### config.mk
export PLATFORM = asap7
export DESIGN_NAME = fp_addsub_param
export DESIGN_NICKNAME = d
export VERILOG_FILES = /design/src/rtl/fp_addsub_param.sv
export SDC_FILE = /design/constraint.sdc
export NUM_CORES = 1
export LEC_CHECK = 0
export ABC_AREA = 1
export BUFFER_PORTS_ARGS = -buffer_cell BUFx2_ASAP7_75t_R
export CAP_MARGIN = 20
export CORE_MARGIN = 1.5
export CORE_UTILIZATION = 57
export CORNER = WC
export CTS_CLUSTER_DIAMETER = 15
export CTS_CLUSTER_SIZE = 24
export DETAILED_ROUTE_END_ITERATION = 8
export PLACE_DENSITY_LB_ADDON = 0.1
export SYNTH_ARGS = -nofsm -noshare
export SYNTH_HDL_FRONTEND = slang
export SYNTH_SLANG_ARGS = --single-unit
### constraint.sdc
# times in ps, capacitances in fF
create_clock -name clk -period 1080 [get_ports clk]
set_clock_uncertainty 10 [all_clocks]
set_input_delay 108 -clock clk [delete_from_list [all_inputs] [get_ports clk]]
set_output_delay 108 -clock clk [all_outputs]
set_load 3 [all_outputs]
### src/rtl/fp_addsub_param.sv
// fp_addsub_param: multi-cycle IEEE-754 adder/subtractor with a parameterised format.
// Ports: clk, rst_n (async, active low), start, op_a, op_b, op_sub, round_mode,
//   ready_in in; result, flags {invalid,divzero,overflow,underflow,inexact},
//   valid_out, busy out.
// Build option: define FP_ADDSUB_FTZ_EN to flush subnormal inputs/results to zero.
module fp_addsub_param #(
   parameter int EXP_W = 8,
   parameter int MAN_W = 23,
   parameter int W     = 1 + EXP_W + MAN_W
) (
   input  logic         clk,
   input  logic         rst_n,
   input  logic         start,
   input  logic [W-1:0] op_a,
   input  logic [W-1:0] op_b,
   input  logic         op_sub,
   input  logic [1:0]   round_mode,
   input  logic         ready_in,
   output logic [W-1:0] result,
   output logic [4:0]   flags,
   output logic         valid_out,
   output logic         busy
);

   // hidden + fraction + guard/round/sticky
   localparam int SW = MAN_W + 4;
   localparam int EW = EXP_W + 2;

   localparam logic [EXP_W-1:0] E_ONES = '1;
   localparam logic [EXP_W-1:0] E_MAXF = {{(EXP_W-1){1'b1}}, 1'b0};
   localparam logic [EXP_W-1:0] D_FAR  = EXP_W'(MAN_W + 3);
   localparam logic [W-1:0]     QNAN   =
      {1'b0, E_ONES, 1'b1, {(MAN_W-1){1'b0}}};

   localparam logic [1:0] RNE = 2'd0;
   localparam logic [1:0] RTZ = 2'd1;
   localparam logic [1:0] RDN = 2'd2;
   localparam logic [1:0] RUP = 2'd3;

   localparam logic [2:0] S_IDLE  = 3'd0;
   localparam logic [2:0] S_ALIGN = 3'd1;
   localparam logic [2:0] S_ADD   = 3'd2;
   localparam logic [2:0] S_NORM  = 3'd3;
   localparam logic [2:0] S_ROUND = 3'd4;
   localparam logic [2:0] S_DONE  = 3'd5;

   logic [2:0]    state;
   logic [W-1:0]  a_q, b_q;
   logic          sub_q;
   logic [1:0]    rm_q;

   // ALIGN outputs; held for the rest of the operation
   logic [EW-1:0] x_exp;
   logic [SW-1:0] x_ml, x_ms;
   logic          x_sgn, x_esub, x_spec, x_inv;
   logic [W-1:0]  x_sres;

   // ADD outputs
   logic [SW:0]   y_sum;
   logic          y_zsgn;

   // NORM outputs
   logic [SW-1:0] n_m;
   logic [EW-1:0] n_e;

   function automatic logic [EW-1:0] lzc(input logic [SW-1:0] v);
      logic done;
      lzc  = '0;
      done = 1'b0;
      for (int i = SW - 1; i >= 0; i--) begin
         if (v[i]) done = 1'b1;
         else if (!done) lzc = lzc + EW'(1);
      end
   endfunction

   // ---------------- ALIGN ----------------
   logic             sa, sb, swap;
   logic [EXP_W-1:0] ea, eb, eae, ebe, el, es, diff;
   logic [MAN_W-1:0] fa, fb;
   logic [MAN_W:0]   ma, mb, ml, ms;
   logic             nan_a, nan_b, inf_a, inf_b;
   logic             snan_a, snan_b;
   logic [SW-1:0]    ext, shd, mask, al;
   logic             spec, inv;
   logic [W-1:0]     sres;

   always_comb begin
      sa = a_q[W-1];
      sb = b_q[W-1] ^ sub_q;
      ea = a_q[W-2:MAN_W];
      eb = b_q[W-2:MAN_W];
      fa = a_q[MAN_W-1:0];
      fb = b_q[MAN_W-1:0];
      nan_a  = (ea == E_ONES) && (fa != '0);
      nan_b  = (eb == E_ONES) && (fb != '0);
      inf_a  = (ea == E_ONES) && (fa == '0);
      inf_b  = (eb == E_ONES) && (fb == '0);
      snan_a = nan_a & ~fa[MAN_W-1];
      snan_b = nan_b & ~fb[MAN_W-1];
`ifdef FP_ADDSUB_FTZ_EN
      if (ea == '0) fa = '0;
      if (eb == '0) fb = '0;
`endif
      ma  = {ea != '0, fa};
      mb  = {eb != '0, fb};
      // subnormals share the scale of exponent 1
      eae = (ea == '0) ? EXP_W'(1) : ea;
      ebe = (eb == '0) ? EXP_W'(1) : eb;
      // raw {exp,frac} order equals magnitude order
      swap = {eb, fb} > {ea, fa};
      el   = swap ? ebe : eae;
      es   = swap ? eae : ebe;
      ml   = swap ? mb : ma;
      ms   = swap ? ma : mb;
      diff = el - es;
      ext  = {ms, 3'b000};
      mask = ~({SW{1'b1}} << diff);
      shd  = ext >> diff;
      if (diff >= D_FAR) al = {{(SW-1){1'b0}}, |ms};
      else al = {shd[SW-1:1], shd[0] | (|(ext & mask))};

      spec = nan_a | nan_b | inf_a | inf_b;
      inv  = 1'b0;
      sres = QNAN;
      if (nan_a | nan_b) begin
         inv = snan_a | snan_b;
      end else if (inf_a & inf_b & (sa ^ sb)) begin
         inv = 1'b1;
      end else if (inf_a) begin
         sres = {sa, E_ONES, {MAN_W{1'b0}}};
      end else if (inf_b) begin
         sres = {sb, E_ONES, {MAN_W{1'b0}}};
      end
   end

   // ---------------- NORM ----------------
   logic [EW-1:0] lz, lim, sh, ne;
   logic [SW-1:0] nm;

   always_comb begin
      lz  = lzc(y_sum[SW-1:0]);
      // never shift the exponent below 1: gradual underflow
      lim = x_exp - EW'(1);
      sh  = (lz > lim) ? lim : lz;
      if (y_sum[SW]) begin
         nm = {y_sum[SW:2], y_sum[1] | y_sum[0]};
         ne = x_exp + EW'(1);
      end else begin
         nm = y_sum[SW-1:0] << sh;
         ne = x_exp - sh;
      end
   end

   // ---------------- ROUND ----------------
   logic             inx, up, ovf, tiny;
   logic [MAN_W+1:0] rnd;
   logic [EW-1:0]    re;
   logic [MAN_W-1:0] rf;
   logic [W-1:0]     rres, r_inf, r_max;
   logic [4:0]       rflg;

   always_comb begin
      inx = |n_m[2:0];
      up  = 1'b0;
      unique case (rm_q)
         RNE: up = n_m[2] & (n_m[1] | n_m[0] | n_m[3]);
         RTZ: up = 1'b0;
         RDN: up = x_sgn & inx;
         RUP: up = ~x_sgn & inx;
      endcase
      rnd = {1'b0, n_m[SW-1:3]} + (MAN_W+2)'(up);
      // hidden bit clear after rounding means a subnormal encoding
      if (rnd[MAN_W+1]) re = n_e + EW'(1);
      else if (rnd[MAN_W]) re = n_e;
      else re = '0;
      rf    = rnd[MAN_W-1:0];
      ovf   = re >= {2'b00, E_ONES};
      tiny  = (re == '0);
      r_inf = {x_sgn, E_ONES, {MAN_W{1'b0}}};
      r_max = {x_sgn, E_MAXF, {MAN_W{1'b1}}};
      rres  = {x_sgn, re[EXP_W-1:0], rf};
      rflg  = {3'b000, tiny & inx, inx};
      if (x_spec) begin
         rres = x_sres;
         rflg = {x_inv, 4'b0000};
      end else if (n_m == '0) begin
         rres = {y_zsgn, {(W-1){1'b0}}};
         rflg = '0;
      end else if (ovf) begin
         rflg = 5'b00101;
         rres = r_inf;
         unique case (rm_q)
            RNE: rres = r_inf;
            RTZ: rres = r_max;
            RDN: rres = x_sgn ? r_inf : r_max;
            RUP: rres = x_sgn ? r_max : r_inf;
         endcase
      end
`ifdef FP_ADDSUB_FTZ_EN
      else if (tiny) begin
         rres = {x_sgn, {(W-1){1'b0}}};
         rflg = 5'b00011;
      end
`endif
   end

   // ---------------- FSM ----------------
   always_ff @(posedge clk or negedge rst_n) begin
      if (!rst_n) begin
         state     <= S_IDLE;
         a_q       <= '0;
         b_q       <= '0;
         sub_q     <= 1'b0;
         rm_q      <= RNE;
         x_exp     <= '0;
         x_ml      <= '0;
         x_ms      <= '0;
         x_sgn     <= 1'b0;
         x_esub    <= 1'b0;
         x_spec    <= 1'b0;
         x_inv     <= 1'b0;
         x_sres    <= '0;
         y_sum     <= '0;
         y_zsgn    <= 1'b0;
         n_m       <= '0;
         n_e       <= '0;
         result    <= '0;
         flags     <= '0;
         valid_out <= 1'b0;
      end else begin
         unique case (state)
            S_IDLE: begin
               if (start) begin
                  a_q   <= op_a;
                  b_q   <= op_b;
                  sub_q <= op_sub;
                  rm_q  <= round_mode;
                  state <= S_ALIGN;
               end
            end
            S_ALIGN: begin
               x_exp  <= EW'(el);
               x_ml   <= {ml, 3'b000};
               x_ms   <= al;
               x_sgn  <= swap ? sb : sa;
               x_esub <= sa ^ sb;
               x_spec <= spec;
               x_inv  <= inv;
               x_sres <= sres;
               state  <= S_ADD;
            end
            S_ADD: begin
               // larger magnitude first, so no negative difference
               y_sum  <= x_esub ? ({1'b0, x_ml} - {1'b0, x_ms})
                                : ({1'b0, x_ml} + {1'b0, x_ms});
               y_zsgn <= x_esub ? (rm_q == RDN) : x_sgn;
               state  <= S_NORM;
            end
            S_NORM: begin
               n_m   <= nm;
               n_e   <= ne;
               state <= S_ROUND;
            end
            S_ROUND: begin
               result    <= rres;
               flags     <= rflg;
               valid_out <= 1'b1;
               state     <= S_DONE;
            end
            S_DONE: begin
               if (ready_in) begin
                  valid_out <= 1'b0;
                  state     <= S_IDLE;
               end
            end
            default: state <= S_IDLE;
         endcase
      end
   end

   assign busy = (state != S_IDLE);

endmodule
### asap7_excerpts/config.mk
# Some lines of asap7/config.mk
# A value set with ?= is a default, which the design's own settings replace.
export DONT_USE_CELLS          = *x1p*_ASAP7* *xp*_ASAP7*
export DONT_USE_CELLS          += SDF* ICG*
export PLACE_DENSITY ?= 0.60
export MIN_ROUTING_LAYER       ?= M2
export MIN_CLK_ROUTING_LAYER   ?= M4
export MAX_ROUTING_LAYER       ?= M7
### asap7_excerpts/tech.lef
# Some lines of asap7/lef/asap7_tech_1x_201209.lef
LAYER M1
  TYPE ROUTING ;
  DIRECTION VERTICAL ;
  PITCH 0.036 ;
  WIDTH 0.018 ;
END M1
LAYER M2
  TYPE ROUTING ;
  DIRECTION HORIZONTAL ;
  WIDTH 0.018 ;
  PITCH 0.045 0.036 ;
END M2
LAYER M3
  TYPE ROUTING ;
  DIRECTION VERTICAL ;
  PITCH 0.036 ;
  WIDTH 0.018 ;
END M3
LAYER M4
  TYPE ROUTING ;
  DIRECTION HORIZONTAL ;
  PITCH 0.048 ;
  WIDTH 0.024 ;
END M4
LAYER M5
  TYPE ROUTING ;
  DIRECTION VERTICAL ;
  PITCH 0.048 ;
  WIDTH 0.024 ;
END M5
LAYER M6
  TYPE ROUTING ;
  DIRECTION HORIZONTAL ;
  PITCH 0.064 ;
  WIDTH 0.032 ;
END M6
LAYER M7
  TYPE ROUTING ;
  DIRECTION VERTICAL ;
  PITCH 0.064 ;
  WIDTH 0.032 ;
  TYPE ROUTING ;
  DIRECTION VERTICAL ;
END M7
# Some lines of asap7/lef/asap7sc7p5t_28_R_1x_220121a.lef
SITE asap7sc7p5t
  CLASS CORE ;
  SIZE 0.054 BY 0.270 ;
END asap7sc7p5t
### asap7_excerpts/setRC.tcl
# Some lines of asap7/setRC.tcl
# kohm/um and fF/um, for estimates until the routed wires are extracted.
set_layer_rc -layer M2 -resistance 4.62311E-02 -capacitance 1.84542E-01
set_layer_rc -layer M3 -resistance 3.63251E-02 -capacitance 1.53955E-01
set_layer_rc -layer M4 -resistance 2.03083E-02 -capacitance 1.89434E-01
set_layer_rc -layer M5 -resistance 1.93005E-02 -capacitance 1.71593E-01
set_layer_rc -layer M6 -resistance 1.18619E-02 -capacitance 1.76146E-01
set_layer_rc -layer M7 -resistance 1.25311E-02 -capacitance 1.47030E-01
set_wire_rc -signal -resistance 3.23151E-02 -capacitance 1.73323E-01
set_wire_rc -clock -resistance 5.13971E-02 -capacitance 1.44549E-01
### asap7_excerpts/cells.lib
/* Excerpt of the cell library that the flow read, with its values unchanged. Cells: for some kinds
   of gate, the type with the most instances after synthesis of the first run. It also covers part
   of the worst setup path after synthesis of the first run. Some of that path's arcs have their
   delay table, in full. Of an arc's conditions, only those that set its delay on the path are kept.
   The other tables are samples, cut to their first index points. Units and nominal conditions, the
   same in each file, are given once. Everything else is left out. */
/* asap7/lib/NLDM/asap7sc7p5t_AO_RVT_SS_nldm_211120.lib.gz */
library (asap7sc7p5t_AO_RVT_SS_nldm_211120) {
  delay_model : table_lookup;
  capacitive_load_unit (1,ff);
  leakage_power_unit : "1pW";
  time_unit : "1ps";
  voltage_unit : "1V";
  nom_temperature : 100;
  nom_voltage : 0.63;
  operating_conditions (PVT_0P63V_100C) {
    process : 1;
    temperature : 100;
    voltage : 0.63;
  }
  lu_table_template (delay_template_7x7_x1) {
    variable_1 : input_net_transition;
    variable_2 : total_output_net_capacitance;
  }
  cell (AO21x1_ASAP7_75t_R) {
    area : 0.08748;
    leakage_power () {
      value : 1595.57;
    }
    pin (Y) {
      direction : output;
      function : "(A1 * A2) + (B)";
    }
    pin (A1) {
      direction : input;
      capacitance : 0.514506;
    }
    pin (A2) {
      direction : input;
      capacitance : 0.528252;
    }
    pin (B) {
      direction : input;
      capacitance : 0.529141;
    }
  }
  cell (AOI21x1_ASAP7_75t_R) {
    area : 0.11664;
    pin (Y) {
      direction : output;
      function : "(!A1 * !B) + (!A2 * !B)";
      timing () {
        related_pin : "A2";
        timing_sense : negative_unate;
        timing_type : combinational;
        cell_rise (delay_template_7x7_x1) {
          index_1 ("5, 10, 20, 40, 80, 160, 320");
          index_2 ("0.36, 0.72, 1.44, 2.88, 5.76, 11.52, 23.04");
          values ( \
            "12.5109, 14.838, 19.4455, 28.5967, 46.8341, 83.2848, 156.095", \
            "13.9075, 16.2542, 20.8773, 30.0598, 48.3105, 84.7338, 157.555", \
            "16.424, 18.8221, 23.4439, 32.6812, 50.951, 87.3792, 160.26", \
            "19.9613, 22.8421, 28.1972, 37.7186, 55.9967, 92.5412, 165.263", \
            "24.6821, 28.2825, 34.9589, 46.445, 66.3129, 102.806, 175.137", \
            "30.551, 35.4307, 43.721, 58.2718, 82.5245, 122.307, 196.061", \
            "38.846, 44.9548, 55.9164, 74.4732, 104.993, 154.73, 236.706" \
          );
        }
      }
    }
    pin (A1) {
      direction : input;
      capacitance : 1.02945;
    }
    pin (A2) {
      direction : input;
      capacitance : 0.885352;
    }
    pin (B) {
      direction : input;
      capacitance : 1.06635;
    }
  }
}
/* asap7/lib/NLDM/asap7sc7p5t_INVBUF_RVT_SS_nldm_220122.lib.gz */
library (asap7sc7p5t_INVBUF_RVT_SS_nldm_211120) {
  lu_table_template (delay_template_7x7_x1) {
    variable_1 : input_net_transition;
    variable_2 : total_output_net_capacitance;
  }
  cell (INVx1_ASAP7_75t_R) {
    area : 0.04374;
    leakage_power () {
      value : 707.158;
    }
    pin (Y) {
      direction : output;
      function : "!A";
      timing () {
        related_pin : "A";
        timing_sense : negative_unate;
        timing_type : combinational;
        cell_fall (delay_template_7x7_x1) {
          index_1 ("5, 10, 20, 40, 80, 160, 320");
          index_2 ("0.72, 1.44, 2.88, 5.76, 11.52, 23.04, 46.08");
          values ( \
            "8.10077, 11.6397, 18.61, 32.5206, 60.4052, 116.053, 227.272", \
            "10.0385, 13.475, 20.5114, 34.4091, 62.2385, 117.783, 229.035", \
            "13.3213, 17.2632, 24.2587, 38.2193, 66.037, 121.527, 232.688", \
            "17.9629, 23.5335, 31.9242, 45.8725, 73.6283, 129.002, 240.03", \
            "24.2246, 32.2549, 44.0278, 61.344, 89.3587, 144.255, 254.776", \
            "32.7812, 43.8698, 60.0924, 84.6722, 119.795, 176.055, 286.655", \
            "43.8774, 59.4999, 82.2933, 116.631, 166.354, 236.966, 349.355" \
          );
        }
      }
    }
    pin (A) {
      direction : input;
      capacitance : 0.578766;
    }
  }
}
/* asap7/lib/NLDM/asap7sc7p5t_OA_RVT_SS_nldm_211120.lib.gz */
library (asap7sc7p5t_OA_RVT_SS_nldm_211120) {
  power_lut_template (power_template_7x7_x1) {
    variable_1 : input_transition_time;
    variable_2 : total_output_net_capacitance;
  }
  cell (OAI21x1_ASAP7_75t_R) {
    area : 0.11664;
    leakage_power () {
      value : 1909.21;
    }
    pin (Y) {
      direction : output;
      function : "(!A1 * !A2) + (!B)";
      internal_power () {
        related_pin : "B";
        when : "(!A1 * A2)";
        rise_power (power_template_7x7_x1) {
          index_1 ("5, 10");
          index_2 ("0.72, 1.44, 2.88");
          values ( \
            "0.260313, 0.26357, 0.266428", \
            "0.255686, 0.258936, 0.263544" \
          );
        }
      }
    }
    pin (A1) {
      direction : input;
      capacitance : 1.02824;
    }
    pin (A2) {
      direction : input;
      capacitance : 0.874367;
    }
    pin (B) {
      direction : input;
      capacitance : 1.16756;
    }
  }
}
/* asap7/lib/NLDM/asap7sc7p5t_SIMPLE_RVT_SS_nldm_211120.lib.gz */
library (asap7sc7p5t_SIMPLE_RVT_SS_nldm_211120) {
  lu_table_template (delay_template_7x7_x1) {
    variable_1 : input_net_transition;
    variable_2 : total_output_net_capacitance;
  }
  power_lut_template (power_template_7x7_x1) {
    variable_1 : input_transition_time;
    variable_2 : total_output_net_capacitance;
  }
  cell (NAND2x1_ASAP7_75t_R) {
    area : 0.08748;
    leakage_power () {
      value : 1019.9;
    }
    pin (Y) {
      direction : output;
      function : "(!A) + (!B)";
    }
    pin (A) {
      direction : input;
      capacitance : 0.924899;
    }
    pin (B) {
      direction : input;
      capacitance : 0.924444;
    }
  }
  cell (NOR2x1_ASAP7_75t_R) {
    area : 0.08748;
    leakage_power () {
      value : 1352.53;
    }
    pin (Y) {
      direction : output;
      function : "(!A * !B)";
      internal_power () {
        related_pin : "B";
        rise_power (power_template_7x7_x1) {
          index_1 ("5, 10");
          index_2 ("0.72, 1.44");
          values ( \
            "0.179063, 0.181669", \
            "0.174262, 0.177388" \
          );
        }
      }
    }
    pin (A) {
      direction : input;
      capacitance : 0.940205;
    }
    pin (B) {
      direction : input;
      capacitance : 0.955654;
    }
  }
  cell (XOR2x2_ASAP7_75t_R) {
    area : 0.16038;
    pin (Y) {
      direction : output;
      function : "(A * !B) + (!A * B)";
      timing () {
        related_pin : "A";
        timing_sense : negative_unate;
        timing_type : combinational;
        when : "B";
        cell_fall (delay_template_7x7_x1) {
          index_1 ("5, 10, 20, 40, 80, 160, 320");
          index_2 ("1.44, 2.88, 5.76, 11.52, 23.04, 46.08, 92.16");
          values ( \
            "38.7951, 43.399, 51.1215, 65.4674, 93.5246, 149.313, 260.811", \
            "40.4093, 44.889, 52.5975, 66.9398, 94.9913, 150.843, 262.336", \
            "43.435, 47.949, 55.7055, 70.0696, 98.0914, 153.939, 265.452", \
            "48.8812, 53.4077, 61.191, 75.5377, 103.569, 159.415, 270.929", \
            "56.2571, 60.7803, 68.5184, 82.8965, 110.904, 166.744, 278.239", \
            "66.4639, 71.0301, 78.7995, 93.1583, 121.203, 176.993, 288.514", \
            "80.2019, 84.8317, 92.7262, 107.144, 135.201, 191.003, 302.483" \
          );
        }
      }
    }
    pin (A) {
      direction : input;
      capacitance : 0.847255;
    }
    pin (B) {
      direction : input;
      capacitance : 0.901156;
    }
  }
}
; Word level (Yosys, flattened, before mapping)
; Index checks and enable logic that the tools add are counted.
; Widths: inputs -> output; s select.
[classes]
muxes = 115
n_shift = 3
n_bitwise = 23
n_lt_le_gt_ge = 4
eq_ne = 12
reduce_logical = 24
n_addsub = 34
[ops]
columns = operator, n
row1 = $mux 10, 56
row2 = $mux 32, 9
row3 = $add 10x1->10 const B, 27
row4 = $pmux 32 s4, 1
row5 = $mux 27, 2
row6 = $mux 24, 2
row7 = $logic_not 23->1, 2
row8 = $reduce_bool 23->1, 2
row9 = $mux 1, 32
row10 = $mux 8, 4
row11 = $gt 31x31->1, 1
row12 = $add 27x27->28, 1
row13 = $mux 28, 1
row14 = $sub 27x27->28, 1
row15 = $and 27x27->27, 1
row16 = $logic_not 27->1, 1
row17 = $not 27->27, 1
row18 = $reduce_or 27->1, 1
row19 = $shl 27x10->27, 1
row20 = $shl 27x8->27 const A, 1
row21 = $shr 27x8->27, 1
row22 = $add 24x1->25, 1
row23 = $reduce_or 24->1, 1
row24 = $pmux 3 s6, 1
row25 = 32 further kinds, 64
[totals]
output_inout_bits = 39
input_bits = 71
ff_bits = 269

; Depth between registers and ports, before layout
; Gate-level depths: netlist of the first run.
[depth]
word_depth = 83
ltp_mapped = 30
mapped_depth_nobuf = 28

; Least setup slack after synthesis of the first run
; OpenSTA, ideal clock, no wires.
[synth_path]
path_type = register to register
start = reg y_sum[21]
end = reg n_e[6]
t_arrival_ps = 1017.8
path_buffers = 1
path_stages_with_launch = 27
period_less_slack_ps = 1067.1
required_ps = 1030.7
slack_ps = 12.9
cell_sequence = DFFASRHQNx1 NAND2x2 INVx1 NAND3x2 NOR3x2 NAND3x2 NOR3x2 NAND3x2 NOR3x2 AOI21x1 AO21x2 INVx1 NAND2x1 AND2x2 OAI21x1 NAND2x2 NAND2x1 NAND2x2 BUFx4f FAx1 INVx1 OAI21x1 AOI21x1 AOI21x1 AOI21x1 XOR2x2 OAI21x1
[synth_via]
elab_chain_len = 68
word_cells_on_any_way = 89
classes_between = 22 x add/sub / 1 x order compare / 66 x mux
[synth_lines]
columns = element, line_no
row1 = from (decl), 59  ; logic [SW:0] y_sum;
row2 = from (signal assigned), 254  ; y_sum <= x_esub ? ({1'b0, x_ml} - {1'b0, x_ms})
row3 = $mux 10, 71  ; if (v[i]) done = 1'b1;
row4 = $add 10x1->10, 72  ; else if (!done) lzc = lzc + EW'(1);
row5 = $mux 10, 72
row6 = $mux 10, 71
row7 = $add 10x1->10, 72
row8 = $mux 10, 72
row9 = $mux 10, 71
row10 = $add 10x1->10, 72
row11 = (+52 left out), --
row12 = $mux 10, 71
row13 = $add 10x1->10, 72
row14 = $mux 10, 72
row15 = $mux 10 (*), 71
row16 = $gt 10x10->1, 144  ; sh = (lz > lim) ? lim : lz;
row17 = $mux 10 (*), 144
row18 = $sub 8x10->10 (*), 150  ; ne = x_exp - sh;
row19 = $mux 10 (*), 145  ; if (y_sum[SW]) begin
row20 = to (signal assigned), 261  ; n_e <= ne;
row21 = to (decl), 64  ; logic [EW-1:0] n_e;
; Mark *: on every way between the ends. The rest lies on a longest branch, timed or not.
; A chain may end at the register's enable or synchronous reset.

; Final worst setup path of the first run
[layout_path]
start = reg b_q[28]
end = reg x_ms[17]
[layout_via]
elab_chain_len = 6
word_cells_on_any_way = 11
classes_between = 1 x add/sub / 2 x order compare / 1 x shift / 5 x mux / 2 x reduce/logical
[layout_lines]
columns = element, line_no
row1 = from (decl), 48  ; logic [W-1:0] a_q, b_q;
row2 = from (signal assigned), 235  ; b_q <= op_b;
row3 = branches (longest 5 deep; another with $gt 31x31->1), --
row4 = $mux 27 (*), 119  ; if (diff >= D_FAR) al = {{(SW-1){1'b0}}, |ms};
row5 = to (signal assigned), 244  ; x_ms <= al;
row6 = to (decl), 54  ; logic [SW-1:0] x_ml, x_ms;
; Mark *: on every way between the ends.

; The excerpt's cells in the synthesized netlist of the first run
[synth_cells_by_type]
columns = cell_type, n, total_area_um2
row1 = INVx1, 347, 15.178
row2 = NOR2x1, 318, 27.819
row3 = NAND2x1, 297, 25.982
row4 = AO21x1, 271, 23.707
row5 = OAI21x1, 243, 28.344
row6 = AOI21x1, 189, 22.045
row7 = XOR2x2, 66, 10.585
row8 = other types (39), 968, 169.055
row9 = total, 2699, 322.714

; Slew, load and delay along the worst setup path after synthesis of the first run
; OpenSTA, ideal clock, no wires.
[synth_launch]
path_type = register to register
launch_clk_at_ps = 0.0
[synth_arcs]
columns = cell_type, arc, edges, input_slew_ps, fanout, output_load_fF, cell_delay_ps, t_out_ps
row1 = DFFASRHQNx1, CLK to QN, rise to fall, 0.0, 5, 5.95, 123.7, 123.7
row2 = NAND2x2, A to Y, fall to rise, 88.7, 3, 2.23, 41.9, 165.6
row3 = INVx1, A to Y, rise to fall, 45.7, 1, 2.32, 30.2, 195.8
row4 = NAND3x2, B to Y, fall to rise, 33.2, 4, 4.52, 38.3, 234.1
row5 = NOR3x2, A to Y, rise to fall, 53.8, 4, 4.09, 35.3, 269.4
row6 = NAND3x2, A to Y, fall to rise, 43.8, 4, 4.52, 38.5, 308.0
row7 = NOR3x2, A to Y, rise to fall, 53.0, 2, 2.99, 31.7, 339.7
row8 = NAND3x2, A to Y, fall to rise, 36.4, 3, 4.06, 34.6, 374.2
row9 = NOR3x2, A to Y, rise to fall, 50.5, 4, 3.27, 31.9, 406.1
row10 = AOI21x1, A2 to Y, fall to rise, 40.8, 4, 2.75, 37.0, 443.2
row11 = AO21x2, A1 to Y, rise to rise, 52.9, 3, 3.74, 49.3, 492.4
row12 = INVx1, A to Y, rise to fall, 35.1, 1, 0.92, 18.3, 510.7
row13 = (+3 left out), --, --, --, --, --, --, --
row14 = NAND2x2, A to Y, fall to rise, 81.7, 4, 4.68, 51.9, 668.4
row15 = NAND2x1, B to Y, rise to fall, 59.3, 1, 1.91, 29.0, 697.4
row16 = NAND2x2, B to Y, fall to rise, 33.3, 6, 7.64, 43.1, 740.5
row17 = BUFx4f, A to Y, rise to rise, 69.5, 10, 12.13, 58.5, 799.1
row18 = FAx1, B to CON, rise to fall, 49.6, 2, 1.09, 40.1, 839.1
row19 = INVx1, A to Y, fall to rise, 49.8, 1, 1.17, 26.3, 865.5
row20 = OAI21x1, B to Y, rise to fall, 31.0, 2, 1.81, 24.7, 890.1
row21 = AOI21x1, A2 to Y, fall to rise, 28.8, 2, 1.43, 25.5, 915.6
row22 = AOI21x1, A2 to Y, rise to fall, 33.6, 2, 1.41, 20.9, 936.5
row23 = AOI21x1, A2 to Y, fall to rise, 30.8, 1, 0.78, 21.4, 958.0
row24 = XOR2x2, A to Y, rise to fall, 25.7, 1, 0.87, 43.2, 1001.2
row25 = OAI21x1, A2 to Y, fall to rise, 16.1, 1, 0.53, 16.7, 1017.8
[synth_path_end]
t_arrival_ps = 1017.8
required_ps = 1030.7
slack_ps = 12.9

==> results of run 1 <==
[state kept, by name (all words and copies together) (netlist names), 4 cells and up]
register  count
b_q          32
x_ms         27
y_sum        28
flags         4
n_e          10
a_q          32
n_m          27
x_exp         8
result       32
x_ml         24
[area by class of cell]
cell class	count	share of cell area
clock inverters	6	0.00293
multi-input cells	1955	0.579
well taps	174	0.0144
repair buffers	280	0.0613
clock buffers	15	0.0124
flip-flops and latches	239	0.256
inverters	352	0.0444
tie cells	240	0.0297
[Yosys cell counts (2+ instances only)]
| master | number |
|---|---|
| INVx1 | 347 |
| NOR2x1 | 318 |
| NAND2x1 | 297 |
| AO21x1 | 271 |
| OAI21x1 | 243 |
| DFFASRHQNx1 | 239 |
| AOI21x1 | 189 |
| OA21x2 | 135 |
| BUFx2 | 114 |
| AND2x2 | 90 |
| AND3x1 | 66 |
| XOR2x2 | 66 |
| NAND3x1 | 31 |
| OR3x1 | 27 |
| AND4x1 | 21 |
| BUFx3 | 19 |
| MAJx2 | 19 |
| AOI22x1 | 18 |
| AND5x1 | 17 |
| XNOR2x2 | 17 |
| NOR2x2 | 15 |
| NOR3x1 | 14 |
| OR2x2 | 14 |
| NAND2x2 | 13 |
| AO22x1 | 9 |
| OA211x2 | 9 |
| OA22x2 | 8 |
| OAI22x1 | 8 |
| AO32x1 | 7 |
| AOI211x1 | 7 |
| BUFx6f | 6 |
| OR4x1 | 6 |
| AO221x1 | 5 |
| BUFx4f | 5 |
| BUFx5 | 4 |
| INVx2 | 4 |
| AOI221x1 | 3 |
| BUFx4 | 3 |
| FAx1 | 3 |
| NAND3x2 | 3 |
| NOR3x2 | 3 |
| BUFx12f | 2 |
[layer usage]
layer | GRT usage | vias to the layer above | wire length, µm
M1 | - | 9382 | -
M2 | 0.268 | 13800 | 2540
M3 | 0.282 | 1398 | 4200
M4 | 0.0213 | 168 | 675
M5 | 0.0223 | 2 | 210
M6 | 0 | 0 | 0
M7 | 0 | - | 0
[kinds of logic (layout without fill, tap and decap cells)]
family | Yosys count | count (layout) | synth area share
AND/OR/NAND/NOR | 935 | 936 | 0.275
AO/OA/AOI/OAI | 913 | 914 | 0.305
buffers and inverters | 505 | 653 | 0.0875
flip-flops | 239 | 239 | 0.281
XOR/XNOR | 83 | 83 | 0.0412
adder cells (fa/ha/maj) | 22 | 22 | 0.00962
other | 2 | 240 | 0.000271
[worst paths after layout]
check / startpoint / depth (start not counted) / slack (ps) / endpoint
worst min register to register: x_sres[30] / 1 / 73 / x_sres[30]
min in group asynchronous: rst_n / 2 / 11 / result[13]
worst max register to register: b_q[28] / 26 / 36 / x_ms[17]
max in group asynchronous: rst_n / 3 / 826 / n_m[13]
worst min-delay path: op_b[20] / 2 / 6 / b_q[20]
worst max-delay path: b_q[28] / 26 / 36 / x_ms[17]
[cell usage in the layout (no fill, tap or decap), drive strengths merged]
master,synthesis,routed
NOR2,333,333
NAND2,310,311
TIELO,1,1
XOR2,66,66
AO32,7,7
AOI22,18,18
OA211,9,9
DFFASRHQN,239,239
AND4,21,21
XNOR2,17,17
OAI21,243,243
OA22,8,8
OA21,135,135
AND5,17,17
CKINVDC,0,1
AND2,90,90
AND3,66,66
NAND3,34,34
OAI22,8,8
NOR3,17,17
INV,352,357
BUF,153,295
AOI221,3,3
OR3,27,27
AO21,272,272
MAJ,19,19
AO221,5,5
FA,3,3
OR2,14,14
AOI211,7,7
TIEHI,1,239
OR4,6,6
AOI21,189,190
AO22,9,9
[metrics by stage]
step            util  worst slack, ps  area (µm²)  instances
2_1_floorplan      -             12.9         333       2937
3_3_place_gp   0.614             2.47         343       3182
3_5_place_dp   0.614            -10.4         343       3182
4_1_cts        0.624             1.75         348       3205
5_1_grt        0.633           -0.903         353       3261
6_report       0.633             36.4         353       3261
[what timing repair did]
action / in CTS / in global routing
setup endpoints to repair: 13 / 80
gates cloned: 0 / 2
pin swaps: 1 / 15
setup buffers: 1 / 41
hold buffers: 1 / 13
hold endpoints to repair: 63 / 13
gates resized for setup: 2 / 23
[worst max-delay path, stage by stage, from the launching register on]
cell         delay [ps]
DFFASRHQNx1         117
INVx1                44
NOR2x1               27
NOR2x1               36
AND3x1               56
NAND2x1              25
INVx1                20
NAND2x1              23
NOR2x1               30
AOI21x1              43
BUFx2                53
AO21x1               39
OAI21x1              13
INVx1                28
AO21x1               46
INVx1                21
OAI21x1              25
NAND3x1              49
BUFx3                55
AND3x1               45
AOI21x1              20
INVx1                23
AOI21x1              21
AND2x2               46
NOR3x1               28
NOR2x1               32
OAI21x1              23
==> impl_metrics.yaml, run 1 <==
yosys:
  synthTopCellsByArea: "DFFASRHQNx1 (28%), OAI21x1 (8.8%), NOR2x1 (8.6%), NAND2x1 (8.1%), AO21x1 (7.3%)"
  postSynthCellCount: 2699
  synth_area_leader_cell: "DFFASRHQNx1"
  yosysWarnings: 1
  ys_seq_elements: 239
  syn_area_um2: 323
  synth_ff_type: "DFFASRHQNx1"
  synth_cell_types: 46
  syn_area_per_cell_um2: 0.120
  synth_top_area_frac: 0.281
  async_reset_ff_frac: 1.00
  ys_seq_area_frac: 0.281
die:
  fp-row-count: 87
  die_x_um: 26.8
  core_area_um2: 558
  dieArea_um2: 718
  die_h_um: 26.8
  start_util: 0.578
  io-pin-count: 110
critical_path:
  cp.arrival_ps: 1118
  worst-setup-path-type: "flip-flop to flip-flop"
  required_ps: 1154
  cp_max_fo: 6
  cp-end-kind: "flip-flop"
  startpoint_type: "flip-flop"
hold_path:
  hp-class: "primary input to flip-flop"
cts:
  cts-root-buf: "BUFx8"
  cts_tree: "built"
  numCtsBuffers: 15
  cts_buffer_depth: 3
  clock-sinks: 239
  path_clk_slew_ps: 29
  clkLatencyLatePin_ps: 125
  htreeDepth: 1
final_layout:
  nFillCells: 3139
  drive_above_1_share: 0.232
  nets: 3157
  multi_input_area_um2: 204
  seq_area_um2: 90.6
  area_growth_pct: 9.51
  antenna_cells: 0
routing:
  drc_errors: 0
  num_vias: 24800
  dr.pass1.iters: 4
  drt-initial-drc-count: 611
  ant_nets: 0
  routedWlPerCell_um: 2.34
  routed_wirelength_um: 7630
  viasPerCell: 7.59
timing:
  finalHoldViolCount: 0
  fin_crit_sh: 0.966
  setup-violations-final: 0
  worstMarginPinSlew_ps: 299
  setup-tns-final_ps: 0
  drv_slew: 0
  fmax_mhz: 958
  relSlewSlack: 0.0656
  period_minus_slack_ps: 1044
  whs_ps: 5.57
global_routing:
  grt_pass1_wl_um: 11700
  grt-ovfl-total: 0
  gr-usage-all-layers: 0.124
  grt_max_degree: 92
  first_global_vias: 22100
flow_run:
  maxCapViolCount: 0
placed_design:
  io_buffers: 108
  detailed_place_hpwl_um: 6060
  gp_congestion: 0.598
outcome:
  outcome: "finished, final reports clean"
Power of run 1 is left out: the tool's default activity adds up to more than one toggle a clock period on the data nets, which glitch-free logic cannot reach.
==> run 2, diff against run 1 <==
==> constraint.sdc (replaced) <==
# times in ps, capacitances in fF
create_clock -name clk -period 1080 [get_ports clk]
set_clock_uncertainty 10 [all_clocks]
set_input_delay 216 -clock clk [delete_from_list [all_inputs] [get_ports clk]]
set_output_delay 216 -clock clk [all_outputs]
set_load 3 [all_outputs]
==> impl_metrics.yaml, run 2 (synthesis gave the netlist of run 1 again) <==
routing:
  ant_nets: 0
  routed_wirelength_um: 7620
  dr.pass1.iters: 4
  drc_errors: 0
  viasPerCell: 7.62
  routedWlPerCell_um: 2.35
  num_vias: 24700
  drt-initial-drc-count: 583
final_layout:
  final_common_cell: "INVx1"
  reg_top3: "a_q x32, b_q x32, result x32"
  multi_input_area_um2: 204
  area_growth_pct: 9.19
  nFillCells: 3140
  nets: 3143
  seq_area_um2: 90.6
  antenna_cells: 0
  layout_common_cells: "INVx1 (338), NOR2x1 (314), NAND2x1 (294)"
  drive_above_1_share: 0.228
cts:
  clkLatencyLatePin_ps: 127
  cts_buffer_depth: 3
  cts-root-buf: "BUFx8"
  clock-sinks: 239
  numCtsBuffers: 15
  path_clk_slew_ps: 26
  htreeDepth: 1
  cts_tree: "built"
critical_path:
  required_ps: 1159
  worst-setup-path-type: "flip-flop to flip-flop"
  cp_max_fo: 9
  startpoint_type: "flip-flop"
  cp-end-kind: "flip-flop"
  cp_slowest_cell: "DFFASRHQNx1"
  critPathMaxStageDelay_ps: 117
  cp.arrival_ps: 1123
outcome:
  outcome: "finished, final reports clean"
die:
  fp-row-count: 87
  start_util: 0.578
  die_h_um: 26.8
  io-pin-count: 110
  dieArea_um2: 718
  die_x_um: 26.8
  core_area_um2: 558
timing:
  whs_ps: 72.5
  setup-violations-final: 0
  setup-tns-final_ps: 0
  finalHoldViolCount: 0
  fmax_mhz: 957
  fin_crit_sh: 0.967
  relSlewSlack: 0.0746
  period_minus_slack_ps: 1045
  drv_slew: 0
  worstMarginPinSlew_ps: 296
global_routing:
  grt_max_degree: 92
  gr-usage-all-layers: 0.124
  grt-ovfl-total: 0
  first_global_vias: 22100
  grt_pass1_wl_um: 11700
flow_run:
  maxCapViolCount: 0
hold_path:
  hp-class: "flip-flop to flip-flop"
placed_design:
  detailed_place_hpwl_um: 6060
  gp_congestion: 0.598
  io_buffers: 108
[run 2: changes by cell type in the layout (fill, tap and decap cells not counted)]
| cell | delta |
|---|---|
| BUFx2 | -14 |
[run 2: metrics by stage]
stage                      util  setup slack (ps)  instances  cell area, µm²
after floorplan               -              12.9       2937             333
after global placement    0.614              2.47       3182             343
after detailed placement  0.614             -10.4       3182             343
after CTS                 0.624              1.75       3204             348
after global routing      0.631            -0.903       3247             352
final                     0.631              35.4       3247             352
[run 2: metal layers]
metal  track usage  routed length, µm  up-vias
M7               0                  0        -
M3           0.282               4190     1442
M1               -                  -     9354
M2           0.268               2550    13800
M4          0.0213                663      161
M6               0                  0        0
M5          0.0223                210        0
[run 2: worst paths after layout]
kind	slack, ps	to	startpoint	depth (start not counted)
worst min register to register	72	x_sres[30]	x_sres[30]	1
worst min-delay path	72	x_sres[30]	x_sres[30]	1
worst max-delay path	35	x_ms[17]	b_q[26]	27
min in group asynchronous	94	result[13]	rst_n	1
max in group asynchronous	751	n_m[13]	rst_n	2
worst max register to register	35	x_ms[17]	b_q[26]	27
[run 2: layout make-up]
type	count	area share
Inverter	352	0.0445
Timing Repair Buffer	266	0.0586
Tie cell	240	0.0298
Clock inverter	6	0.00294
Multi-Input combinational cell	1955	0.580
Clock buffer	15	0.0124
Tap cell	174	0.0144
Sequential cell	239	0.257
[run 2: worst max-delay path: cells and delay by family, from the launching register on]
| kind | cells | cell delay, ps |
|---|---|---|
| AO/OA/AOI/OAI | 7 | 211 |
| buffers and inverters | 7 | 212 |
| flip-flops | 1 | 117 |
| AND/OR/NAND/NOR | 13 | 454 |
[run 2: repair_timing]
action,CTS,global route
pin swaps,1,15
hold buffers,0,0
setup endpoints to repair,13,80
resized for setup,2,23
setup buffers,1,41
gates cloned,0,2
Power of run 2 is left out for the same reason.
==> run 3, diff against run 2 <==
- CORE_UTILIZATION: 57 -> 35
- PLACE_DENSITY: unset -> 0.52
- PLACE_DENSITY_LB_ADDON: 0.1 -> unset
==> impl_metrics.yaml, run 3 (synthesis gave the netlist of run 1 again) <==
outcome:
  outcome: "finished, final reports clean"
die:
  dieArea_um2: 1110
  core_area_um2: 918
  die_h_um: 33.4
  start_util: 0.352
  io-pin-count: 110
  fp-row-count: 112
  die_x_um: 33.4
critical_path:
  required_ps: 1155
  cp.buffers_inverters: 7
  startpoint_type: "flip-flop"
  crit_cells: 29
  cp-end-kind: "flip-flop"
  critPathMaxStageDelay_ps: 114
  cp_max_fo: 7
  timing.critical_path.mode_cell: "NOR2x1"
  crit_family: "simple AND/OR/NAND/NOR gates"
  cp_slowest_cell: "DFFASRHQNx1"
  cp.arrival_ps: 1113
  rr_worst_depth: 29
  worst-setup-path-type: "flip-flop to flip-flop"
timing:
  worstMarginPinSlew_ps: 247
  fin_crit_sh: 0.961
  relSlewSlack: 0.228
  finalHoldViolCount: 0
  drv_slew: 0
  setup-violations-final: 0
  fmax_mhz: 964
  period_minus_slack_ps: 1038
routing:
  routed_wirelength_um: 8200
  routedWlPerCell_um: 2.47
  drc_errors: 0
  ant_nets: 0
  drt-initial-drc-count: 404
  num_vias: 24100
  dr.pass1.iters: 4
  viasPerCell: 7.26
placed_design:
  dp_cells: 3278
  gp_congestion: 0.584
  detailed_place_hpwl_um: 6550
  io_buffers: 108
cts:
  cts_tree: "built"
  numCtsBuffers: 15
  htreeDepth: 1
  cts_buffer_depth: 3
  clock-sinks: 239
  clkLatencyLatePin_ps: 123
  path_clk_slew_ps: 25
  cts-root-buf: "BUFx8"
global_routing:
  first_global_vias: 21800
  grt-ovfl-total: 0
  grt_pass1_wl_um: 12400
  grt_max_degree: 80
  gr-usage-all-layers: 0.0865
final_layout:
  antenna_cells: 0
  reg_top3: "a_q x32, b_q x32, result x32"
  area_growth_pct: 9.53
  drive_above_1_share: 0.221
  layout_common_cells: "INVx1 (339), NOR2x1 (315), NAND2x1 (294)"
  nets: 3114
  fin_cells: 3325
  final_common_cell: "INVx1"
flow_run:
  maxCapViolCount: 0
hold_path:
  whs_path_depth: 1
  hp-class: "flip-flop to flip-flop"
==> run 3: worst reg2reg max path: cells and delay by family, from the launching register on <==
family                 cells  stage delay [ps]
AOI/OAI and AO/OA          7              227
buffers and inverters      7              207
DFF                        1              114
and+or+nand+nor           15              445
==> run 3: stage by stage <==
| step | TNS [ps] | worst slack [ps] | hold WS [ps] | util | area [µm²] |
|---|---|---|---|---|---|
| after global placement | 0 | 1.04 | 71.6 | 0.376 | 345 |
| after detailed placement | 0 | 1.86 | 74.7 | 0.376 | 345 |
| final | 0 | 42.2 | 74.4 | 0.385 | 353 |
| after floorplan | 0 | 12.9 | 68.2 | - | 333 |
| after global routing | -4.35 | -4.35 | 77.5 | 0.385 | 353 |
| after CTS | 0 | 0.560 | 75.3 | 0.382 | 351 |
==> run 3: final cells by class <==
type	count	area, µm²
well taps	281	8.19
tie cells	240	10.5
repair buffers	239	19.1
multi-input cells	1953	204
fillers	4761	564
inverters	352	15.6
clock buffers	16	4.45
flip-flops and latches	239	90.6
clock inverters	5	0.875
==> run 3: final timing paths <==
check / startpoint / endpoint / slack [ps]
min in group asynchronous: rst_n / result[14] / 97
setup reg to reg: b_q[26] / x_ms[16] / 42
hold / removal: flags[1] / flags[1] / 74
setup / recovery: b_q[26] / x_ms[16] / 42
max in group asynchronous: rst_n / x_ms[15] / 728
hold reg to reg: flags[1] / flags[1] / 74
==> run 3: layer usage <==
metal  wire (µm)  global-route usage
M3          4380               0.194
M7             0                   0
M6             0                   0
M4           464              0.0105
M5           178              0.0129
M2          3180               0.198
==> run 3: what timing repair did <==
action,in CTS,in global routing
gates resized for setup,2,17
cloned,0,0
hold buffers,0,0
setup endpoints to repair,4,72
pin swaps,1,8
setup buffers,3,23
Power of run 3 is left out for the same reason.
